<file path="config.mk">
export PLATFORM = ihp-sg13g2
export DESIGN_NAME = truth_table_sweeper
export DESIGN_NICKNAME = d
export VERILOG_FILES = /design/src/rtl/truth_table_sweeper.sv
export SDC_FILE = /design/constraint.sdc
export NUM_CORES = 1
export LEC_CHECK = 0
export BUFFER_PORTS_ARGS = -buffer_cell sg13g2_buf_2
export CORE_MARGIN = 25
export CORE_UTILIZATION = 40
export DETAILED_ROUTE_END_ITERATION = 8
export PLACE_DENSITY = 0.63
export SLEW_MARGIN = 10
export SYNTH_ARGS = -nofsm -noshare
export SYNTH_HDL_FRONTEND = slang
export SYNTH_SLANG_ARGS = --single-unit
</file>
<file path="constraint.sdc">
create_clock -name i_clk -period 2.4 [get_ports i_clk]
set_input_delay 0.72 -clock i_clk [delete_from_list [all_inputs] [get_ports i_clk]]
set_output_delay 0.72 -clock i_clk [all_outputs]
set_load 0.03 [all_outputs]
</file>
<file path="src/rtl/truth_table_sweeper.sv">
// truth_table_sweeper: steps {A,B,C} through every code, samples dut_out after a settle window and checks it against EXP_TABLE.
// Optional STOP_ON_FAIL_EN ends the sweep at the first mismatching code.
module truth_table_sweeper #(
  parameter int N_IN = 3,
  parameter logic [2**N_IN-1:0] EXP_TABLE = 8'b10010110,
  parameter int SETTLE_CYC = 2
) (
  input  logic                 i_clk,
  input  logic                 i_reset,
  input  logic                 i_start,
  input  logic                 i_dut_out,
  output logic [N_IN-1:0]      o_sel_abc,
  output logic                 o_busy,
  output logic                 o_done,
  output logic                 o_pass,
  output logic [N_IN:0]        o_err_count,
  output logic [N_IN-1:0]      o_fail_idx,
  output logic [2**N_IN-1:0]   o_captured
);
  localparam logic [N_IN-1:0] LAST = N_IN'(2**N_IN - 1);
  typedef enum logic [1:0] {IDLE, SETTLE, SAMPLE, DONE} state_t;
  state_t r_state, w_next;
  logic [7:0] r_cnt;
  logic [N_IN-1:0] r_sel, r_fail;
  logic [N_IN:0] r_err;
  logic [2**N_IN-1:0] r_cap;
  logic w_mis, w_last;
  assign w_mis = i_dut_out != EXP_TABLE[r_sel];
`ifdef STOP_ON_FAIL_EN
  assign w_last = (r_sel == LAST) | w_mis;
`else
  assign w_last = r_sel == LAST;
`endif
  always_comb begin
    w_next = r_state;
    case (r_state)
      IDLE, DONE: w_next = i_start ? SETTLE : r_state;
      SETTLE:     w_next = (r_cnt == 8'(SETTLE_CYC - 1)) ? SAMPLE : SETTLE;
      SAMPLE:     w_next = w_last ? DONE : SETTLE;
      default:    w_next = IDLE;
    endcase
  end
  always_ff @(posedge i_clk) begin
    if (i_reset) begin
      r_state <= IDLE;
      r_cnt   <= '0;
      r_sel   <= '0;
      r_fail  <= '0;
      r_err   <= '0;
      r_cap   <= '0;
    end else begin
      r_state <= w_next;
      case (r_state)
        IDLE, DONE: if (i_start) begin
          r_cnt  <= '0;
          r_sel  <= '0;
          r_fail <= '0;
          r_err  <= '0;
          r_cap  <= '0;
        end
        SETTLE: r_cnt <= r_cnt + 8'd1;
        SAMPLE: begin
          r_cap[r_sel] <= i_dut_out;
          if (w_mis) begin
            r_err <= r_err + 1'b1;
            if (r_err == '0) r_fail <= r_sel;
          end
          if (!w_last) begin
            r_sel <= r_sel + 1'b1;
            r_cnt <= '0;
          end
        end
        default: ;
      endcase
    end
  end
  assign o_sel_abc   = r_sel;
  assign o_busy      = (r_state == SETTLE) | (r_state == SAMPLE);
  assign o_done      = r_state == DONE;
  assign o_pass      = o_done & (r_err == '0);
  assign o_err_count = r_err;
  assign o_fail_idx  = r_fail;
  assign o_captured  = r_cap;
endmodule

</file>
==> results of run 1 <==
==> sequential cells by signal (all words and copies together), names as in the netlist, named ones only <==
| signal | flops |
|---|---|
| o_captured | 8 |
| r_cnt | 8 |
| o_fail_idx | 3 |
| o_sel_abc | 3 |
| r_state | 2 |
| o_err_count | 4 |
==> power by group <==
group          internal (W)  switching (W)
combinational     0.0000197      0.0000423
sequential         0.000661     0.00000340
clock              0.000140       0.000120
total              0.000821       0.000166
==> how the worst min path moves through the flow <==
| stage | from | depth (start not counted) | endpoint | slack [ns] |
|---|---|---|---|---|
| finish | o_captured[7] | 2 | o_captured[7] | 0.30 |
| global route | o_captured[7] | 2 | o_captured[7] | 0.32 |
| CTS | o_captured[7] | 2 | o_captured[7] | 0.30 |
| detailed placement | o_captured[7] | 2 | o_captured[7] | 0.29 |
| global placement | o_captured[6] | 2 | o_captured[6] | 0.29 |
| floorplan | r_cnt[7] | 2 | r_cnt[7] | 0.29 |
==> logic make-up (layout without fill, tap and decap cells) <==
kind of cell	Yosys count	count (layout)	synth area share [%]
AND/OR/NAND/NOR	85	85	26.8
AO/OA/AOI/OAI	37	37	13.1
flip-flops	29	29	49.4
buffers and inverters	21	60	5.74
XOR/XNOR	8	8	4.04
other	1	29	0.252
multiplexers	1	1	0.631
==> metrics by stage <==
| stage | instance area, um^2 | hold slack, ns |
|---|---|---|
| after floorplan | 3080 | 0.287 |
| after global placement | 3280 | 0.289 |
| after detailed placement | 3280 | 0.291 |
| after CTS | 3430 | 0.300 |
| after global routing | 3430 | 0.317 |
| final | 3430 | 0.298 |
==> per-layer routing <==
metal,wire [um],vias to the layer above,part of all wire [%]
Metal5,0,-,0
Metal4,44,0,0.86
Metal3,2160,10,42
Metal2,2900,573,57
Metal1,-,754,-
==> worst reg2reg max path, stage by stage (launching register included) <==
cell and delay, ns:
dfrbpq_1 0.18, buf_1 0.13, buf_1 0.14, nor2b_1 0.09
a221oi_1 0.23, or2_1 0.22, a21oi_1 0.09, a21o_1 0.11
==> final cells by class <==
class / count / area, um^2 / area share (%)
Multi-Input combinational cell: 131 / 1280 / 37.4
Inverter: 13 / 70.8 / 2.06
Clock buffer: 9 / 131 / 3.81
Clock inverter: 3 / 16.3 / 0.476
Timing Repair Buffer: 35 / 298 / 8.68
Tie cell: 29 / 210 / 6.14
Sequential cell: 29 / 1420 / 41.4
==> cells in the final DEF, fill, tap and decap left out <==
master	netlist	layout
tiehi	1	29
nor2_1	30	30
o21ai_1	3	3
mux2_1	1	1
nand2_1	3	3
a21oi_2	1	1
nand3_1	13	13
nand2b_1	6	6
or2_1	3	3
or3_1	1	1
a221oi_1	1	1
a22oi_1	9	9
buf_4	0	9
and4_1	1	1
and2_2	2	2
nand2b_2	1	1
dfrbpq_1	29	29
nor3_1	4	4
buf_1	4	11
inv_1	13	16
or4_1	1	1
nor3_2	1	1
nor4_1	2	2
a21o_1	4	4
buf_2	2	24
nand3b_1	3	3
xor2_1	3	3
xnor2_1	5	5
and2_1	3	3
a21oi_1	19	19
nor2b_1	3	3
nand4_1	8	8
==> load_flow_metrics.sql, run 1 <==
INSERT INTO impl_metrics (metric_group, metric, value, unit) VALUES
('status', 'outcome', 'complete, no violations', ''),
('clocking', 'clk_root_buffer_cell', 'buf_4', ''),
('die', 'start_util', '41.2', '%'),
('clocking', 'cts_resized', '0', ''),
('placement', 'number_of_buffers_inserted_by_port_buffering', '24', ''),
('die', 'placeable_core_area', '6990', 'um^2'),
('synth', 'netlist_instances', '182', ''),
('worst_setup_path', 'timing.setup.critical_path_class', 'reg2out', ''),
('clocking', 'clock_tree_from_tritoncts', 'built', ''),
('worst_setup_path', 'cp-start-kind', 'flop', ''),
('worst_setup_path', 'timing.critical_path.cells', 'or4_1 -> nor3_1 -> buf_2', ''),
('finish', 'design.final.nets', '252', ''),
('power_and_ir_drop', 'power_density', '288', 'nW/um^2'),
('synth', 'yosys.cell_types.count', '32', ''),
('detailed_routing', 'route.vias.total', '1337', ''),
('clocking', 'clk_buf_depth', '2', ''),
('global_routing', 'grt_max_degree', '9', ''),
('global_routing', 'antenna_found_initial', '0', ''),
('finish', 'final_layout_size_suffix_gt1_share', '15.3', '%'),
('global_routing', 'global_route.peak_usage_layer', 'Metal2', ''),
('finish', 'layout-area-overhead-vs-synth', '19.2', '%'),
('timing', 'worst_pin_slew', '0.322', 'ns'),
('global_routing', 'metal2_usage', '10.7', '%'),
('worst_setup_path', 'critPathArrivalTime', '0.98', 'ns'),
('synth', 'most_repeated_cell_in_the_gate_level_netlist_after_synthesis', 'nor2_1', ''),
('worst_setup_path', 'timing.reg2reg.setup_slack', '1.09', 'ns'),
('clocking', 'cts_hold_buf', '0', ''),
('synth', 'post_synth.cell_area_avg', '15.8', 'um^2'),
('die', 'die_footprint', '18200', 'um^2'),
('synth', 'synth_top_area_share', '49.4', '%'),
('power_and_ir_drop', 'vdd_drop_max', '2.21', 'mV'),
('worst_setup_path', 'startpoint', 'o_err_count[0]', ''),
('timing', 'timing.final.crit_share', '70.7', '%'),
('worst_setup_path', 'critical_path.endpoint_type', 'primary output', ''),
('finish', 'fillCellCount', '447', ''),
('timing', 'fmax', '589', 'MHz'),
('timing', 'report.final.setup_viol', '0', ''),
('power_and_ir_drop', 'post-layout-total-power', '0.000987', 'W'),
('synth', 'dominantRegCellSynth', 'dfrbpq_1', ''),
('die', 'io_pins', '25', ''),
('worst_setup_path', 'worst_reg2reg_path_endpoint', 'o_sel_abc[1]', ''),
('placement', 'dp_hpwl', '3990', 'um'),
('timing', 'unrepaired_setup_endpoints_after_global_routing', 'no', ''),
('synth', 'synth_seq_area_share', '49.4', '%'),
('finish', 'postLayoutCoreUtil', '49.1', '%'),
('synth', 'ys_top_cells_by_area', 'dfrbpq_1 (49%), nor2_1 (7.6%), a21oi_1 (6.0%)', ''),
('clocking', 'htree_levels', '3', ''),
('finish', 'cell_count_final_fillers_out', '249', ''),
('worst_setup_path', 'r2r-start', 'o_sel_abc[2]', ''),
('timing', 'worst_setup_slack_final', '0.703', 'ns'),
('worst_setup_path', 'critPathBufInv', '1', ''),
('clocking', 'clkTransAtPathRegs', '0.04', 'ns'),
('detailed_routing', 'drt-vias-per-instance', '5.37', ''),
('detailed_routing', 'postRouteWirelength', '5100', 'um'),
('timing', 'final_layout_setup_total_negative_slack', '0', 'ns'),
('timing', 'max_slew_margin', '87.1', '%'),
('timing', 'period_needed', '1.70', 'ns'),
('placement', 'count_of_placed_standard_cells_including_taps', '237', ''),
('global_routing', 'grt_first_pass_wirelength', '8060', 'um'),
('detailed_routing', 'drt_iter0_markers', '97', ''),
('detailed_routing', 'first_pass_iters', '4', ''),
('worst_setup_path', 'rr_worst_depth', '7', ''),
('global_routing', 'metal3_usage', '6.22', '%'),
('global_routing', 'grt_util_all_layers', '4.10', '%'),
('worst_setup_path', 'worst_path_dominant_cell_family', 'simple AND/OR/NAND/NOR gates', ''),
('power_and_ir_drop', 'total_leakage_power', '228', 'nW'),
('global_routing', 'global_route.usage.metal4', '0', '%'),
('clocking', 'clock_latency', '0.22', 'ns'),
('clocking', 'clock_sinks', '29', ''),
('global_routing', 'grt_overflow', '0', ''),
('worst_setup_path', 'worstPathMaxFanout', '7', '');
Power figures use the tool's default switching activity.
==> inputs of run 2 (changes only) <==
Settings changed: ABC_AREA from default to 1.
Clock period 2.4 ns to 1.6 ns, I/O delays scaled along.
==> run 2 against run 1 <==
  * Utilization is 2.1 points higher
  * Non-clock buffer count is 7 lower
  * Sequential power is 52% higher
  * Clock-buffer cell count stayed put
  * Total power is 53% higher
  * Clock power is 49% higher
  * Clock skew is 0.0010 ns higher
  * Wire length is 2.6% lower
  * Combinational power is 79% higher
  * Final cell count is 4.0% higher
==> load_flow_metrics.sql, run 2 <==
INSERT INTO impl_metrics (metric_group, metric, value, unit) VALUES
('timing', 'slew_viol_final', '0', ''),
('detailed_routing', 'drt.antenna.violating_nets', '0', ''),
('synth', 'ys_top_cells_by_area', 'dfrbpq_1 (50%), nor2_1 (8.2%), nand2_1 (5.6%)', ''),
('die', 'die_height', '134', 'um'),
('synth', 'dominantRegCellSynth', 'dfrbpq_1', ''),
('finish', 'mostFrequentLayoutCell', 'nor2_1', ''),
('clocking', 'cts_setup_buffers', '0', ''),
('global_routing', 'first_global_vias', '1449', ''),
('finish', 'antenna_diode_count', '0', ''),
('synth', 'synth.cell_area', '2840', 'um^2'),
('detailed_routing', 'drt_iter0_markers', '78', ''),
('synth', 'synth_top_cells_by_count', 'nor2_1 (32), dfrbpq_1 (29), nand2_1 (22)', ''),
('worst_setup_path', 'cp-start-kind', 'flop', ''),
('clocking', 'clk_buf_depth', '2', ''),
('timing', 'finalHoldViolations', '0', ''),
('clocking', 'cts_resized', '0', ''),
('die', 'start_util', '42.8', '%'),
('timing', 'hold-worst-slack', '0.304', 'ns'),
('finish', 'final_layout_size_suffix_gt1_share', '20.5', '%'),
('worst_setup_path', 'timing.critical_path.cells', 'inv_4 -> nand2_1 -> nand2_2 -> buf_2', ''),
('timing', 'period_needed', '1.31', 'ns'),
('clocking', 'clock_tree_from_tritoncts', 'built', ''),
('status', 'outcome', 'complete, no violations', ''),
('worst_setup_path', 'timing.setup.critical_path_class', 'reg2out', ''),
('global_routing', 'grt_first_pass_wirelength', '8270', 'um'),
('synth', 'yosys.cell_types.count', '27', ''),
('worst_setup_path', 'critical_path.endpoint_type', 'primary output', ''),
('global_routing', 'grt_overflow', '0', ''),
('placement', 'routabilityCongestion', '0.492', ''),
('timing', 'worst_pin_slew', '0.323', 'ns'),
('worst_setup_path', 'worst_path_dominant_cell_family', 'flip-flops', ''),
('worst_setup_path', 'critical-path-max-stage-delay', '0.23', 'ns'),
('timing', 'report.final.setup_viol', '0', ''),
('timing', 'timing.final.crit_share', '81.7', '%'),
('die', 'placeable_core_area', '6630', 'um^2'),
('clocking', 'cts_inserted_buffers', '9', ''),
('detailed_routing', 'remaining_drc_errors', '0', ''),
('die', 'io_pins', '25', ''),
('synth', 'netlist.top_cell.by_area', 'dfrbpq_1', ''),
('worst_setup_path', 'worstPathMaxFanout', '5', ''),
('worst_setup_path', 'critical_path_required', '1.12', 'ns'),
('power_and_ir_drop', 'vdd_drop_max', '2.73', 'mV'),
('detailed_routing', 'first_pass_iters', '4', ''),
('synth', 'yosys_warnings', '1', ''),
('clocking', 'cts_hold_buf', '0', ''),
('timing', 'max_slew_margin', '87.1', '%'),
('worst_setup_path', 'critPathBufInv', '2', ''),
('detailed_routing', 'route.vias.total', '1337', ''),
('synth', 'netlist_instances', '195', ''),
('finish', 'final_cell_mix', 'nor2_1 (32), dfrbpq_1 (29), tiehi (29)', ''),
('timing', 'unrepaired_setup_endpoints_after_global_routing', 'no', ''),
('timing', 'skew', '0.00566', 'ns'),
('global_routing', 'antenna_found_initial', '0', ''),
('timing', 'final_layout_setup_total_negative_slack', '0', 'ns'),
('detailed_routing', 'drt-vias-per-instance', '5.16', ''),
('finish', 'design.final.nets', '262', ''),
('global_routing', 'grt_util_all_layers', '4.25', '%'),
('min_path', 'timing.hold.worst.class', 'reg2reg', ''),
('detailed_routing', 'postRouteWirelength', '4970', 'um'),
('timing', 'fmax', '765', 'MHz'),
('finish', 'layout-area-overhead-vs-synth', '19.7', '%'),
('die', 'fp-row-count', '21', ''),
('worst_setup_path', 'crit_path_top_delay_cell', 'dfrbpq_1', ''),
('synth', 'most_repeated_cell_in_the_gate_level_netlist_after_synthesis', 'nor2_1', ''),
('die', 'tapCellCount', '0', ''),
('detailed_routing', 'wire_per_inst', '19.2', 'um'),
('power_and_ir_drop', 'total_leakage_power', '212', 'nW'),
('clocking', 'clock_latency', '0.22', 'ns'),
('die', 'die_width', '134', 'um'),
('clocking', 'htree_levels', '3', ''),
('worst_setup_path', 'critPathArrivalTime', '0.83', 'ns'),
('clocking', 'clk_root_buffer_cell', 'buf_4', ''),
('synth', 'synth_seq_area_share', '50.1', '%'),
('clocking', 'clock_sinks', '29', ''),
('clocking', 'clkTransAtPathRegs', '0.04', 'ns'),
('synth', 'synth_top_area_share', '50.1', '%'),
('global_routing', 'grt_max_degree', '9', ''),
('placement', 'number_of_buffers_inserted_by_port_buffering', '24', ''),
('power_and_ir_drop', 'power_density', '445', 'nW/um^2'),
('placement', 'dp_hpwl', '3950', 'um'),
('synth', 'ys_seq_elements', '29', ''),
('die', 'die_footprint', '18000', 'um^2'),
('synth', 'post_synth.cell_area_avg', '14.5', 'um^2'),
('timing', 'number_of_max_fanout_violations_in_the_final_report', '0', ''),
('job', 'number_of_max_capacitance_violations_reported', '0', ''),
('finish', 'postLayoutCoreUtil', '51.2', '%');
## run 2: changes by cell type in the layout (fill, tap and decap cells not counted), sizes merged, moves of 5 or more
cell,previous run,this run
nand2,3,29
nor3,5,15
inv,16,24
buf,44,37
nand4,8,1
nor2,30,35
nor2b,3,8
## run 2: final cells by class
| type | instances | area (um^2) |
|---|---|---|
| clock buffers | 9 | 131 |
| clock inverters | 3 | 16.3 |
| fillers | 410 | 3240 |
| inverters | 21 | 129 |
| multi-input cells | 140 | 1240 |
| flip-flops and latches | 29 | 1420 |
| tie cells | 29 | 210 |
| repair buffers | 28 | 247 |
## run 2: cells by family (layout without fill, tap and decap cells)
group                     after synthesis  count (layout)  synth area share, %
AOI/OAI and AO/OA                      29              29                 9.59
other                                   1              29                0.256
and+or+nand+nor                       110             110                 33.7
buffers and inverters                  25              61                 5.89
xor gates and xnor gates                1               1                0.512
DFF                                    29              29                 50.1
## run 2: tightest hold or removal path, cell delays in order, from the launching register on
cell,delay (ns)
dfrbpq_1,0.19
a21oi_1,0.05
nor2_1,0.04
## run 2: metrics by stage
stage / setup slack (ns) / area, um^2 / power [W] / instances
after floorplan: 0.416 / 3040 / 0.00110 / 223
after global placement: 0.292 / 3250 / 0.00113 / 247
after detailed placement: 0.236 / 3250 / 0.00113 / 247
after CTS: 0.280 / 3390 / 0.00152 / 259
after global routing: 0.191 / 3390 / 0.00158 / 259
final: 0.292 / 3390 / 0.00151 / 259
## run 2: report_power, final
group / total (W) / switching (W) / internal, W
clock: 0.000390 / 0.000179 / 0.000211
combinational: 0.000111 / 0.0000761 / 0.0000347
sequential: 0.00101 / 0.00000962 / 0.00100
total: 0.00151 / 0.000265 / 0.00125
## run 2: worst paths after layout
check,from,to,slack [ns],cells past startpoint
setup / recovery,r_state[1],o_busy,0.29,4
hold / removal,r_cnt[7],r_cnt[7],0.30,2
setup reg to reg,r_state[1],o_fail_idx[2],0.34,8
hold reg to reg,r_cnt[7],r_cnt[7],0.30,2
## run 2: per-layer routing
layer / routed length, um / share of wire [%] / global-route usage [%] / vias to the layer above
Metal3: 2170 / 44 / 6.85 / 11
Metal5: 0 / 0 / 0 / -
Metal2: 2740 / 55 / 10.5 / 566
Metal1: - / - / - / 760
Metal4: 61 / 1.2 / 0 / 0
